**config.mk**
```make
export PLATFORM = asap7
export DESIGN_NAME = gray_updown_counter_flat
export DESIGN_NICKNAME = d
export VERILOG_FILES = /design/src/rtl/gray_updown_counter_if.sv /design/src/rtl/gray_updown_counter.sv /design/src/flat_wrapper.sv
export SDC_FILE = /design/constraint.sdc
export NUM_CORES = 1
export LEC_CHECK = 0
export BUFFER_PORTS_ARGS = -buffer_cell BUFx2_ASAP7_75t_R
export CAP_MARGIN = 20
export CORE_AREA = 1.5 1.5 5.6 5.8
export CORNER = WC
export DETAILED_ROUTE_END_ITERATION = 12
export DIE_AREA = 0 0 7.1 7.3
export GPL_ROUTABILITY_DRIVEN = 0
export GPL_TIMING_DRIVEN = 0
export SLEW_MARGIN = 10
export SYNTH_ARGS = -nofsm -noshare
export SYNTH_HDL_FRONTEND = slang
export SYNTH_SLANG_ARGS = --single-unit
```
**constraint.sdc**
```tcl
# times in ps, capacitances in fF
create_clock -name clk -period 969 [get_ports clk]
set_clock_uncertainty 20 [all_clocks]
set_input_delay 0 -clock clk [delete_from_list [all_inputs] [get_ports clk]]
set_output_delay 0 -clock clk [all_outputs]
set_load 2 [all_outputs]
```
**src/rtl/gray_updown_counter_if.sv**
```systemverilog
// Control and status bundle for gray_updown_counter.
// The master drives enable/direction/load and the counter (slave) returns the counts and tc.
interface gray_updown_counter_if #(
  parameter int WIDTH = 3
);
  logic             en_i;
  logic             dir_i;
  logic             load_i;
  logic [WIDTH-1:0] load_val_i;
  logic [WIDTH-1:0] count_bin_o;
  logic [WIDTH-1:0] count_gray_o;
  logic             tc_o;

  modport master (
    output en_i, dir_i, load_i, load_val_i,
    input  count_bin_o, count_gray_o, tc_o
  );

  modport slave (
    input  en_i, dir_i, load_i, load_val_i,
    output count_bin_o, count_gray_o, tc_o
  );
endinterface

```
**src/rtl/gray_updown_counter.sv**
```systemverilog
// Parametrised up/down counter with registered binary and Gray outputs and a registered tc pulse.
// Define GRAY_UPDOWN_COUNTER_SAT_EN to saturate at 0/MAX instead of wrapping.
module gray_updown_counter #(
  parameter int WIDTH = 3,
  parameter int MAX   = (2**WIDTH)-1
) (
  input logic                 clk,
  input logic                 rst_n,
  gray_updown_counter_if.slave bus
);

  localparam logic [WIDTH-1:0] MaxVal = WIDTH'(MAX);
  localparam logic [WIDTH-1:0] OneVal = WIDTH'(1);

  logic             dirMeta_q;
  logic             dirSync_q;
  logic [WIDTH-1:0] countBin_q;
  logic [WIDTH-1:0] countBin_d;
  logic [WIDTH-1:0] countGray_q;
  logic             tc_q;
  logic             tc_d;

  // dir comes straight from a switch, so it is retimed before it steers the count.
  always_ff @(posedge clk or negedge rst_n) begin
    if (!rst_n) begin
      dirMeta_q <= 1'b0;
      dirSync_q <= 1'b0;
    end else begin
      dirMeta_q <= bus.dir_i;
      dirSync_q <= dirMeta_q;
    end
  end

  always_comb begin
    countBin_d = countBin_q;
    tc_d       = 1'b0;
    if (bus.load_i) begin
      countBin_d = (bus.load_val_i > MaxVal) ? MaxVal : bus.load_val_i;
    end else if (bus.en_i) begin
      if (!dirSync_q) begin
        // ">=" also catches an out-of-range state so it can never count further up.
        if (countBin_q >= MaxVal) begin
          tc_d = 1'b1;
`ifdef GRAY_UPDOWN_COUNTER_SAT_EN
          countBin_d = MaxVal;
`else
          countBin_d = '0;
`endif
        end else begin
          countBin_d = countBin_q + OneVal;
        end
      end else begin
        if (countBin_q == '0) begin
          tc_d = 1'b1;
`ifdef GRAY_UPDOWN_COUNTER_SAT_EN
          countBin_d = '0;
`else
          countBin_d = MaxVal;
`endif
        end else begin
          countBin_d = countBin_q - OneVal;
        end
      end
    end
  end

  // Gray is derived from the next binary value so both outputs update on the same edge.
  always_ff @(posedge clk or negedge rst_n) begin
    if (!rst_n) begin
      countBin_q  <= '0;
      countGray_q <= '0;
      tc_q        <= 1'b0;
    end else begin
      countBin_q  <= countBin_d;
      countGray_q <= countBin_d ^ (countBin_d >> 1);
      tc_q        <= tc_d;
    end
  end

  assign bus.count_bin_o  = countBin_q;
  assign bus.count_gray_o = countGray_q;
  assign bus.tc_o         = tc_q;

endmodule

```
**src/flat_wrapper.sv**
```systemverilog
// flat-port wrapper written by rule: the top's interface ports become plain ports
module gray_updown_counter_flat 
#(
  parameter int WIDTH = 3,
  parameter int MAX   = (2**WIDTH)-1
)
  (clk, rst_n, bus_en_i, bus_dir_i, bus_load_i, bus_load_val_i, bus_count_bin_o, bus_count_gray_o, bus_tc_o);
  gray_updown_counter_if #(.WIDTH(WIDTH)) bus_i ();
  input logic clk;
  input logic rst_n;
  input wire logic [$bits(bus_i.en_i)-1:0] bus_en_i;
  input wire logic [$bits(bus_i.dir_i)-1:0] bus_dir_i;
  input wire logic [$bits(bus_i.load_i)-1:0] bus_load_i;
  input wire logic [$bits(bus_i.load_val_i)-1:0] bus_load_val_i;
  output wire logic [$bits(bus_i.count_bin_o)-1:0] bus_count_bin_o;
  output wire logic [$bits(bus_i.count_gray_o)-1:0] bus_count_gray_o;
  output wire logic [$bits(bus_i.tc_o)-1:0] bus_tc_o;
  assign bus_i.en_i = bus_en_i;
  assign bus_i.dir_i = bus_dir_i;
  assign bus_i.load_i = bus_load_i;
  assign bus_i.load_val_i = bus_load_val_i;
  assign bus_count_bin_o = bus_i.count_bin_o;
  assign bus_count_gray_o = bus_i.count_gray_o;
  assign bus_tc_o = bus_i.tc_o;
  gray_updown_counter #(.WIDTH(WIDTH), .MAX(MAX)) u_core (.clk(clk), .rst_n(rst_n), .bus(bus_i));
endmodule
```
Yosys cells after proc, flatten, opt, wreduce, memory -nomap -nowiden
Cells that the tools add are included.
{ "classes": {"addsub": 2, "n_mul": 0, "n_div": 0, "n_lt_le_gt_ge": 1, "eq_ne": 0, "shifts": 0, "mux": 10, "bitwise_logic": 1, "reduce_logical": 1} }
{ "ops": {"columns": ["cell", "n"], "rows": [
  ["3-bit two-way mux", 5],
  ["1-bit two-way mux", 5],
  ["3-bit by 1-bit adder with 3-bit output, second input constant", 1],
  ["3-bit greater-or-equal comparator, second input constant", 1],
  ["3-bit logical NOT", 1],
  ["3-bit by 1-bit subtractor with 3-bit output, second input constant", 1],
  ["3-bit by 2-bit bitwise XOR with 3-bit output", 1]
]} }
{ "word_totals": {"regBits": 9, "latch_bits": 0, "ram_bits": 0, "romBits": 0, "inputBits": 8, "output_inout_bits": 7, "word_cells": 20, "memories": 0} }

Longest topological paths before layout
Gate-level depths: netlist of the first run.
{ "depth": {"ltp_word": 6, "mapped_depth": 6, "mapped_depth_nobuf": 5} }

Worst setup path before layout of the first run
OpenSTA, ideal clock, no wires.
{ "synth_path": {"path_kind": "register to register", "from": "reg u_core.countBin_q[0], in the netlist u_core.bus.count_bin_o[0]", "to": "reg u_core.countGray_q[0], in the netlist u_core.bus.count_gray_o[0]", "setup_ps": 34.1, "arrival_ps": 352.4, "required_ps": 914.9, "setup_slack_ps": 562.5, "path_stages_with_launch": 6, "path_buffers": 0, "period_less_slack_ps": 406.5, "cell_sequence": "DFFASRHQNx1 XOR2x2 AND2x2 XNOR2x2 OA21x2 XNOR2x2"} }
{ "synth_via": {"elab_chain_cells": 6, "elab_cells_between_ends": 10, "cone_classes": "add/sub: 2; order compare: 1; mux: 5; bitwise: 1; reduce/logical: 1"} }
{ "synth_lines": {"columns": ["item", "line", "rtl"], "rows": [
  ["start, declared", "gray_updown_counter.sv:17", "logic [WIDTH-1:0] countBin_q;"],
  ["start signal, assigned", "gray_updown_counter.sv:74", "countBin_q <= countBin_d;"],
  ["3-bit by 1-bit adder with 3-bit output (tied with other cells)", "gray_updown_counter.sv:50", "countBin_d = countBin_q + OneVal;"],
  ["3-bit two-way mux (on tied branches)", "gray_updown_counter.sv:42, gray_updown_counter.sv:53", null],
  ["3-bit two-way mux", "gray_updown_counter.sv:40", "if (!dirSync_q) begin"],
  ["3-bit two-way mux (*)", "gray_updown_counter.sv:39", "end else if (bus.en_i) begin"],
  ["3-bit two-way mux (*)", "gray_updown_counter.sv:37", "if (bus.load_i) begin"],
  ["3-bit by 2-bit bitwise XOR with 3-bit output (*)", "gray_updown_counter.sv:75", "countGray_q <= countBin_d ^ (countBin_d >> 1);"],
  ["end signal, assigned", "gray_updown_counter.sv:75", null],
  ["end, declared", "gray_updown_counter.sv:19", "logic [WIDTH-1:0] countGray_q;"]
]} }
Mark *: on every way between the ends. The rest lies on a longest branch, timed or not.

Worst setup path after layout of the first run
{ "layout_path": {"from": "reg u_core.countBin_q[0], in the netlist u_core.bus.count_bin_o[0]", "to": "reg u_core.countGray_q[1], in the netlist u_core.bus.count_gray_o[1]"} }
{ "layout_via": {"elab_chain_cells": 6, "elab_cells_between_ends": 10, "cone_classes": "add/sub: 2; order compare: 1; mux: 5; bitwise: 1; reduce/logical: 1"} }
{ "layout_lines": {"columns": ["item", "line"], "rows": [
  ["3-bit by 1-bit adder with 3-bit output (tied with other cells)", "gray_updown_counter.sv:50"],
  ["3-bit two-way mux (on tied branches)", "gray_updown_counter.sv:42, gray_updown_counter.sv:53"],
  ["3-bit two-way mux (*)", "gray_updown_counter.sv:40"],
  ["3-bit two-way mux (*)", "gray_updown_counter.sv:39"],
  ["3-bit two-way mux (*)", "gray_updown_counter.sv:37"],
  ["3-bit by 2-bit bitwise XOR with 3-bit output (*)", "gray_updown_counter.sv:75"]
]} }
Marked as above.

==> metrics.txt, run 1 <==
DIE WIDTH=7.10 um; CTS root buffer=BUFx2; vias per inst=4.30; worst path arrival time=430 ps; Avg Inst Size Synth=0.145 um2; core outline area=16.4 um2; gr usage total=3.08%; Clock Latency Late Sink=55 ps; Area growth syn-to-layout=50.5%; H-tree depth=1; startpoint type of the worst setup path=register; Storage cell area=3.03 um2; largest cells by area after synthesis=DFFASRHQNx1, XNOR2x2, INVx1; worst slew pin tran=108 ps; vias in the first global route=483; # fillers=97; Yosys cell types=19; final max-slew violation count=0; TritonCTS Buffers=3; post-layout util=57.2%; CTS tree=built; final net count=87; endpoints failing setup=0; Leakage=85.5 nW; cell row count=15; die extent in y=7.30 um; GR Overflow Total=0; proportion of layout cells with a drive suffix above 1=58.4%; I/O Pins=15; status=finished clean; Post-Syn Area=6.24 um2; Final Cycle Share=43.9%; CP Data Required Time=974 ps; Syn Inst Count=43; Period minus WS final=426 ps; DIE AREA=51.8 um2; drt drc=0; clock sink total=8; crit path capture type=register; area fraction of the dominant cell type after synthesis=48.6%; Yosys warning total=1; first-pass GRT wire length=191 um; RSZ-0062 raised after global routing=false; Non-Filler Instances=107; Fmax=2.35 GHz; CP Max Fanout=6; Routed Wire Length=112 um; post-DR wirelength/cell=1.05 um; Clock Tree Buf Depth=2; First-pass DRT Iterations=3; Post-DRT Antenna Nets=0; Fin Hold WS=2.50 ps; Fin. Hold Viols=0; Max VDD drop=0.448 mV; PortBufs=14; Vias=460; crit path kind=register to register; CTS resizes=0; area of the multi-input gates=2.26 um2; Synth area leader=DFFASRHQNx1; pin count of the biggest net entering global routing=9; worst min path class=input pin to register; Initial Util=38.0%; pwr dens=2280 mW/mm2; Max-Cap Viols=0; HPWL after detailed placement=87.4 um; Yosys reg bits=8; placed cells=94; final setup TNS=0 ps; clock-pin slew on the worst setup and hold paths=25 ps; initial detailed-routing violation count=19; register area share after synthesis=48.6%; antenna cells=0; Post-CTS Setup Inserts=0; slew margin rel.=66.2%
[state kept, by name (all words and copies together) (netlist names)]
signal	count
u_core.bus.count_gray_o	2
u_core.bus.count_bin_o	3
u_core.bus.tc_o	1
u_core.dirSync_q	1
u_core.dirMeta_q	1
[cells in the final DEF (no fill, tap or decap), types with 2 or more instances in the layout]
cell / count
XNOR2x2: 3
AND2x2: 2
OA211x2: 2
TIEHIx1: 8
BUFx2: 30
DFFASRHQNx1: 8
AND4x2: 3
OR4x1: 2
INVx1: 9
[layer usage]
| metal | up-vias | global-route usage (%) | wire [um] |
|---|---|---|---|
| M1 | 188 | - | - |
| M2 | 241 | 5.19 | 36 |
| M3 | 19 | 6.18 | 58 |
| M4 | 12 | 1.54 | 7 |
| M5 | 0 | 2.29 | 10 |
| M6 | 0 | 0 | 0 |
| M7 | - | 0 | 0 |
[synthesized netlist by cell type (all sizes together)]
library cell / count
INV: 11
AND4: 3
TIEHI: 1
XNOR2: 4
NAND2: 1
AND2: 2
AO21: 1
OA211: 2
XOR2: 1
OA21: 1
OR4: 2
NOR2: 1
BUF: 4
OAI21: 1
DFFASRHQN: 8
[path summary, 6_finish.rpt]
kind                       slack (ps)                                    to  depth (start not counted)                           startpoint
max reg2reg                       543  u_core.bus.count_gray_o[1]$_DFF_PN0_                          6  u_core.bus.count_bin_o[0]$_DFF_PN0_
min                                 3  u_core.bus.count_gray_o[0]$_DFF_PN0_                          4                    bus_load_val_i[1]
max in group asynchronous         896            u_core.dirSync_q$_DFF_PN0_                          5                                rst_n
min in group asynchronous          11   u_core.bus.count_bin_o[2]$_DFF_PN0_                          5                                rst_n
max                               543  u_core.bus.count_gray_o[1]$_DFF_PN0_                          6  u_core.bus.count_bin_o[0]$_DFF_PN0_
min reg2reg                        50            u_core.dirSync_q$_DFF_PN0_                          1           u_core.dirMeta_q$_DFF_PN0_
[through the flow]
stage | area (um2) | total power, W | worst slack, ps
final | 9.39 | 0.0000214 | 543
after global routing | 9.39 | 0.0000223 | 534
after CTS | 9.39 | 0.0000215 | 543
after detailed placement | 8.44 | 0.0000160 | 549
after global placement | 8.44 | 0.0000160 | 551
after floorplan | 6.55 | 0.0000137 | 562
[cells by family (layout without fill, tap and decap cells)]
family / Yosys count / count (layout) / share of synthesized area [%]
flops: 8 / 8 / 48.6
buf+inv: 15 / 42 / 14.5
other cells: 1 / 8 / 0.701
xor+xnor: 5 / 5 / 13.1
compound gates: 5 / 5 / 8.64
simple gates: 9 / 9 / 14.5
[worst max-delay path, cell delays in order, from the launching register on]
cell and delay, ps:
DFFASRHQNx1 133, XOR2x2 66, AND2x2 29, XNOR2x2 52, OA21x2 40, BUFx2 35, XNOR2x1 18
[layout make-up]
type	instances	area share, %
Sequential cell	8	32.3
Multi-Input combinational cell	19	24.1
Timing Repair Buffer	24	18.6
Tap cell	30	9.32
Inverter	11	5.75
Buffer	4	3.88
Tie cell	8	3.73
Clock buffer	3	2.33
[power breakdown]
part	switching, W	leakage [nW]	internal, W
clock	0.00000254	2.83	0.00000246
sequential	0.000000864	19.3	0.00000767
combinational	0.00000331	63.3	0.00000447
[timing repair]
action                                  CTS  global route
hold endpoints to repair                 12             0
hold buffers                             10             0
endpoints found under the setup margin    0             0
(Power assumes the default switching activity.)
==> run 2, diff against run 1 <==
--- a/config.mk
+++ b/config.mk
@@ -13,6 +13,7 @@
 export DIE_AREA = 0 0 7.1 7.3
 export GPL_ROUTABILITY_DRIVEN = 0
 export GPL_TIMING_DRIVEN = 0
+export PLACE_DENSITY = 0.65
 export SLEW_MARGIN = 10
 export SYNTH_ARGS = -nofsm -noshare
 export SYNTH_HDL_FRONTEND = slang
==> constraint.sdc (replaced) <==
# times in ps, capacitances in fF
create_clock -name clk -period 360 [get_ports clk]
set_clock_uncertainty 20 [all_clocks]
set_input_delay 0 -clock clk [delete_from_list [all_inputs] [get_ports clk]]
set_output_delay 0 -clock clk [all_outputs]
set_load 2 [all_outputs]
==> run 2 against run 1 <==
Compared with the run above:
- the flow now finishes with violations (negative setup slack)
- clock-buffer cell count did not move
- maximum frequency rose by 7.0%
- final area rose by 0.16%
- flip-flop and latch count did not move
- power rose to 2.6 times the previous value
- critical path type unchanged
- critical endpoint is now u_core.bus.count_gray_o[0]$_DFF_PN0_
- largest power group unchanged
==> metrics.txt, run 2 (synthesized netlist as in run 1, its figures left out) <==
status=finished with violations (was finished clean); violated checks=negative setup slack; endpoints failing setup=3 (was 0); final net count=88 (was 87); slowest stage cell, crit path=DFFASRHQNx1 (unchanged); First-pass DRT Iterations=2 (was 3); Fmax=2.52 GHz (was 2.35 GHz); Post-DP Area=8.44 um2 (unchanged); drt drc=0 (unchanged); Area growth syn-to-layout=50.7% (was 50.5%); TritonCTS Buffers=3 (unchanged); first-pass GRT wire length=181 um (was 191 um); I/O Pins=15 (unchanged); core outline area=16.4 um2 (unchanged); CTS resizes=0 (unchanged); Final Cycle Share=110% (was 43.9%); CP Max Fanout=5 (was 6); Largest register FFs=3 (unchanged); most frequent cells in the layout=BUFx2, INVx1, DFFASRHQNx1, TIEHIx1 (unchanged); Period minus WS final=398 ps (was 426 ps); Reg2Reg Capture Point=u_core.bus.count_gray_o[0]$_DFF_PN0_ (was u_core.bus.count_gray_o[1]$_DFF_PN0_); Leakage=85.0 nW (was 85.5 nW); CTS tree=built (unchanged); post-layout util=57.3% (was 57.2%); Post-DRT Antenna Nets=0 (unchanged); initial detailed-routing violation count=17 (was 19); H-tree depth=1 (unchanged); Fin Hold WS=3.60 ps (was 2.50 ps); proportion of layout cells with a drive suffix above 1=59.0% (was 58.4%); clock sink total=8 (unchanged); Worst R2R Start=u_core.bus.count_bin_o[0]$_DFF_PN0_ (unchanged); Place WS=-59.9 ps (was 549 ps); delay-heaviest family, CP=XOR/XNOR gates (unchanged); crit-path cells=XOR2x2 -> AND2x2 -> XNOR2x2 -> OA21x2 -> XNOR2x2 (was XOR2x2 -> AND2x2 -> XNOR2x2 -> OA21x2 -> BUFx2 -> XNOR2x1); vias per inst=4.44 (was 4.30); worst reg-to-reg path cell count=5 (was 6); HPWL after detailed placement=91.1 um (was 87.4 um); final setup TNS=-68.1 ps (was 0 ps); final max-slew violation count=0 (unchanged); worst slew pin tran=71.3 ps (was 108 ps); worst min path class=input pin to register (unchanged); post-DR wirelength/cell=1.02 um (was 1.05 um); CP Data Required Time=366 ps (was 974 ps); Vias=479 (was 460); Max-Cap Viols=0 (unchanged); CTS root buffer=BUFx2 (unchanged); Fin. Hold Viols=0 (unchanged); die extent in y=7.30 um (unchanged); most common library cell in the layout ignoring fill and taps=BUFx2 (unchanged); startpoint type of the worst setup path=register (unchanged); PortBufs=14 (unchanged); gr usage total=2.89% (was 3.08%); crit path kind=register to register (unchanged); worst reg-to-reg setup slack=-38 ps (was 543 ps); Max VDD drop=1.15 mV (was 0.448 mV); DIE WIDTH=7.10 um (unchanged); Worst Hold End=u_core.bus.count_gray_o[1]$_DFF_PN0_ (was u_core.bus.count_gray_o[0]$_DFF_PN0_); Clock Latency Late Sink=54 ps (was 55 ps); slew margin rel.=77.7% (was 66.2%); post-route cell area=9.40 um2 (was 9.39 um2); worst path arrival time=404 ps (was 430 ps); clock-pin slew on the worst setup and hold paths=22 ps (was 25 ps); delay of the slowest critical-path stage=114 ps (was 133 ps); fin worst setup slack=-37.6 ps (was 543 ps); RSZ-0062 raised after global routing=true (was false); GR Overflow Total=0 (unchanged); Routed Wire Length=110 um (was 112 um); DIE AREA=51.8 um2 (unchanged); Clock Tree Buf Depth=2 (unchanged); crit path capture type=register (unchanged); Worst Path Buf+Inv=0 (was 1); vias in the first global route=482 (was 483); cell row count=15 (unchanged); Initial Util=38.0% (unchanged); Hold Path Origin=bus_load_val_i[2] (was bus_load_val_i[1]); pwr dens=6000 mW/mm2 (was 2280 mW/mm2); Hold Path Stages=4 (unchanged); most used cell, CP=XNOR2x2; pin count of the biggest net entering global routing=9 (unchanged); antenna cells=0 (unchanged)
[run 2: worst max path at each step]
stage,startpoint,end,slack [ps],depth (start not counted)
2_1_floorplan,u_core.bus.count_bin_o[0]$_DFF_PN0_,u_core.bus.count_gray_o[0]$_DFF_PN0_,-47,5
3_3_place_gp,u_core.bus.count_bin_o[0]$_DFF_PN0_,u_core.bus.count_gray_o[0]$_DFF_PN0_,-57,5
3_5_place_dp,u_core.bus.count_bin_o[0]$_DFF_PN0_,u_core.bus.count_gray_o[0]$_DFF_PN0_,-60,5
4_1_cts,u_core.bus.count_bin_o[0]$_DFF_PN0_,u_core.bus.count_gray_o[0]$_DFF_PN0_,-40,5
5_1_grt,u_core.bus.count_bin_o[0]$_DFF_PN0_,u_core.bus.count_gray_o[0]$_DFF_PN0_,-44,5
6_report,u_core.bus.count_bin_o[0]$_DFF_PN0_,u_core.bus.count_gray_o[0]$_DFF_PN0_,-38,5
[run 2: layer usage]
layer	wire length [um]	track usage [%]	vias up
M3	55	6.18	33
M5	6	1.10	0
M4	10	2.27	8
M7	0	0	-
M1	-	-	191
M6	0	0	0
M2	38	4.60	247
[run 2: power breakdown]
part	switching, W	leakage (nW)	internal (W)
combinational	0.00000926	62.9	0.0000116
clock	0.00000624	2.83	0.00000660
sequential	0.00000198	19.3	0.0000207
total	0.0000175	85.0	0.0000389
[run 2: cell type report]
type | count | area, um2
clock buffers | 3 | 0.219
plain buffers | 3 | 0.219
well taps | 30 | 0.875
multi-input cells | 19 | 2.26
inverters | 11 | 0.539
tie cells | 8 | 0.350
repair buffers | 26 | 1.91
fillers | 108 | 7.00
flip-flops and latches | 8 | 3.03
[run 2: worst reg2reg max path: cells and delay by family, from the launching register on]
kind	cells	stage delay, ps
AND/OR/NAND/NOR	1	29
flip-flops	1	114
XOR/XNOR	3	161
AO/OA/AOI/OAI	1	46
[run 2: timing repair]
item                       4_1_cts  5_1_grt
pin swaps                        2        1
hold endpoints to repair        12        0
setup endpoints to repair        3        3
setup buffers                    2        0
hold buffers                    10        0
[run 2: stage by stage]
step | instances | power, W
2_1_floorplan | 50 | 0.0000368
3_3_place_gp | 94 | 0.0000428
3_5_place_dp | 94 | 0.0000430
4_1_cts | 108 | 0.0000570
5_1_grt | 108 | 0.0000588
6_report | 108 | 0.0000565
==> run 3, diff against run 2 <==
--- a/config.mk
+++ b/config.mk
@@ -7,13 +7,15 @@
 export LEC_CHECK = 0
 export BUFFER_PORTS_ARGS = -buffer_cell BUFx2_ASAP7_75t_R
 export CAP_MARGIN = 20
-export CORE_AREA = 1.5 1.5 5.6 5.8
+export CELL_PAD_IN_SITES_DETAIL_PLACEMENT = 1
+export CELL_PAD_IN_SITES_GLOBAL_PLACEMENT = 1
+export CORE_MARGIN = 1.5
+export CORE_UTILIZATION = 34
 export CORNER = WC
 export DETAILED_ROUTE_END_ITERATION = 12
-export DIE_AREA = 0 0 7.1 7.3
 export GPL_ROUTABILITY_DRIVEN = 0
 export GPL_TIMING_DRIVEN = 0
-export PLACE_DENSITY = 0.65
+export PLACE_DENSITY_LB_ADDON = 0.1
 export SLEW_MARGIN = 10
 export SYNTH_ARGS = -nofsm -noshare
 export SYNTH_HDL_FRONTEND = slang
==> run 3 against run 2 <==
Compared with the run above:
- the run still ends with negative setup slack unresolved
- first-iteration DRC count down 71%
- flip-flop and latch count unchanged
- power increased by 0.52%
- non-clock buffer count increased by 2
- wire length is 5.5% higher
- worst hold slack lost 1.6 ps
- maximum frequency increased by 4.8%
- critical endpoint unchanged
- largest cell class unchanged
==> metrics.txt, run 3 (synthesized netlist as in run 1, its figures left out) <==
Fin. Hold Viols=0 (unchanged); CTS tree=built (unchanged); final max-slew violation count=0 (unchanged); status=finished with violations (unchanged); Max VDD drop=1.64 mV (was 1.15 mV); drt drc=0 (unchanged); Post-DRT Antenna Nets=0 (unchanged); pin count of the biggest net entering global routing=9 (unchanged); antenna cells=0 (unchanged); core outline area=17.3 um2 (was 16.4 um2); clock sink total=8 (unchanged); Non-Filler Instances=110 (was 108); Vias=469 (was 479); GR Overflow Total=0 (unchanged); first-pass GRT wire length=182 um (was 181 um); die extent in y=7.28 um (was 7.30 um); PortBufs=14 (unchanged); worst path arrival time=386 ps (was 404 ps); Clock Latency Late Sink=53 ps (was 54 ps); proportion of layout cells with a drive suffix above 1=61.3% (was 59.0%); vias per inst=4.26 (was 4.44); TritonCTS Buffers=3 (unchanged); startpoint type of the worst setup path=register (unchanged); most frequent cells in the layout=BUFx2, INVx1, DFFASRHQNx1, TIEHIx1 (unchanged); CP Data Required Time=366 ps (about the same); # fillers=138 (was 108); cell row count=15 (unchanged); Initial Util=36.1% (was 38.0%); DIE AREA=53.1 um2 (was 51.8 um2); Final Cycle Share=105% (was 110%); fin worst setup slack=-19.3 ps (was -37.6 ps); worst reg-to-reg setup slack=-19 ps (was -38 ps); pwr dens=5920 mW/mm2 (was 6000 mW/mm2); HPWL after detailed placement=94.3 um (was 91.1 um); worst slew pin tran=65.4 ps (was 71.3 ps); slew margin rel.=79.6% (was 77.7%); Max-Cap Viols=0 (unchanged); H-tree depth=1 (unchanged); I/O Pins=15 (unchanged); Fmax=2.64 GHz (was 2.52 GHz); First-pass DRT Iterations=2 (unchanged); Routed Wire Length=116 um (was 110 um); CP Max Fanout=3 (was 5); endpoints failing setup=2 (was 3); final net count=90 (was 88); most common library cell in the layout ignoring fill and taps=BUFx2 (unchanged); Area growth syn-to-layout=53.7% (was 50.7%); Fin Hold WS=2.03 ps (was 3.60 ps); clock-pin slew on the worst setup and hold paths=22 ps (about the same); initial detailed-routing violation count=5 (was 17); crit path capture type=register (unchanged); Largest register FFs=3 (unchanged); violated checks=negative setup slack (unchanged); CTS root buffer=BUFx2 (unchanged); RSZ-0062 raised after global routing=true (unchanged); DIE WIDTH=7.28 um (was 7.10 um); Leakage=88.2 nW (was 85.0 nW); crit path kind=register to register (unchanged); Period minus WS final=379 ps (was 398 ps); vias in the first global route=483 (was 482); post-DR wirelength/cell=1.05 um (was 1.02 um); gr usage total=2.94% (was 2.89%); placed cells=94 (unchanged); worst min path class=input pin to register (unchanged); Clock Tree Buf Depth=2 (unchanged)
run 3: cell types whose count changed in the layout (fill, tap and decap cells not counted):
| cell | delta |
|---|---|
| BUFx3 | +2 |
| INVx1 | -1 |
| INVx2 | +1 |
run 3: layout make-up:
type / count / area, um2 / area share, %
inverters: 11 / 0.554 / 5.78
clock buffers: 3 / 0.219 / 2.28
multi-input cells: 19 / 2.26 / 23.6
flip-flops and latches: 8 / 3.03 / 31.6
well taps: 30 / 0.875 / 9.12
tie cells: 8 / 0.350 / 3.65
plain buffers: 3 / 0.219 / 2.28
repair buffers: 28 / 2.08 / 21.7
run 3: stage by stage:
stage / setup TNS, ps / area, um2 / util (%) / setup WS (ps) / power [W]
global route: -40.6 / 9.59 / 55.5 / -25.7 / 0.0000592
CTS: -30.6 / 9.40 / 54.4 / -25.8 / 0.0000571
floorplan: -86.9 / 6.55 / - / -46.5 / 0.0000368
global placement: -123 / 8.44 / 48.9 / -58.3 / 0.0000429
finish: -26.5 / 9.59 / 55.5 / -19.3 / 0.0000568
detailed placement: -122 / 8.44 / 48.9 / -57.6 / 0.0000429
run 3: critical path, stage by stage, from the launching register on:
cell	delay, ps
DFFASRHQNx1	101
XOR2x2	59
AND2x2	29
XNOR2x2	52
OA21x2	45
XNOR2x2	46
run 3: worst paths after layout:
| path | startpoint | to | depth (start not counted) |
|---|---|---|---|
| setup / recovery | u_core.dirSync_q$_DFF_PN0_ | u_core.bus.count_gray_o[0]$_DFF_PN0_ | 5 |
| max in group asynchronous | rst_n | u_core.dirSync_q$_DFF_PN0_ | 5 |
| setup reg to reg | u_core.dirSync_q$_DFF_PN0_ | u_core.bus.count_gray_o[0]$_DFF_PN0_ | 5 |
| hold / removal | bus_load_val_i[2] | u_core.bus.count_gray_o[1]$_DFF_PN0_ | 4 |
| min in group asynchronous | rst_n | u_core.bus.count_gray_o[1]$_DFF_PN0_ | 5 |
| hold reg to reg | u_core.dirMeta_q$_DFF_PN0_ | u_core.dirSync_q$_DFF_PN0_ | 1 |
run 3: routing by layer:
layer	vias to the layer above	wire length, um	global-route usage [%]
M1	194	-	-
M2	244	38	4.54
M3	18	59	6.01
M4	13	10	2.84
M5	0	8	1.16
M6	0	0	0
M7	-	0	0
run 3: timing repair:
| action | CTS | global route |
|---|---|---|
| setup buffers | 2 | 2 |
| endpoints found under the setup margin | 3 | 4 |
| gates cloned | 0 | 0 |
| hold buffers | 10 | 0 |
| pin swaps | 3 | 6 |
| resized for setup | 0 | 2 |
| endpoints found under the hold margin | 12 | 0 |
run 3: where the power goes:
group	switching (W)	total (W)	leakage [nW]	internal, W
clock	0.00000614	0.0000127	2.83	0.00000660
sequential	0.00000169	0.0000224	19.3	0.0000207
combinational	0.00000954	0.0000216	66.1	0.0000120
total	0.0000174	0.0000568	88.2	0.0000393
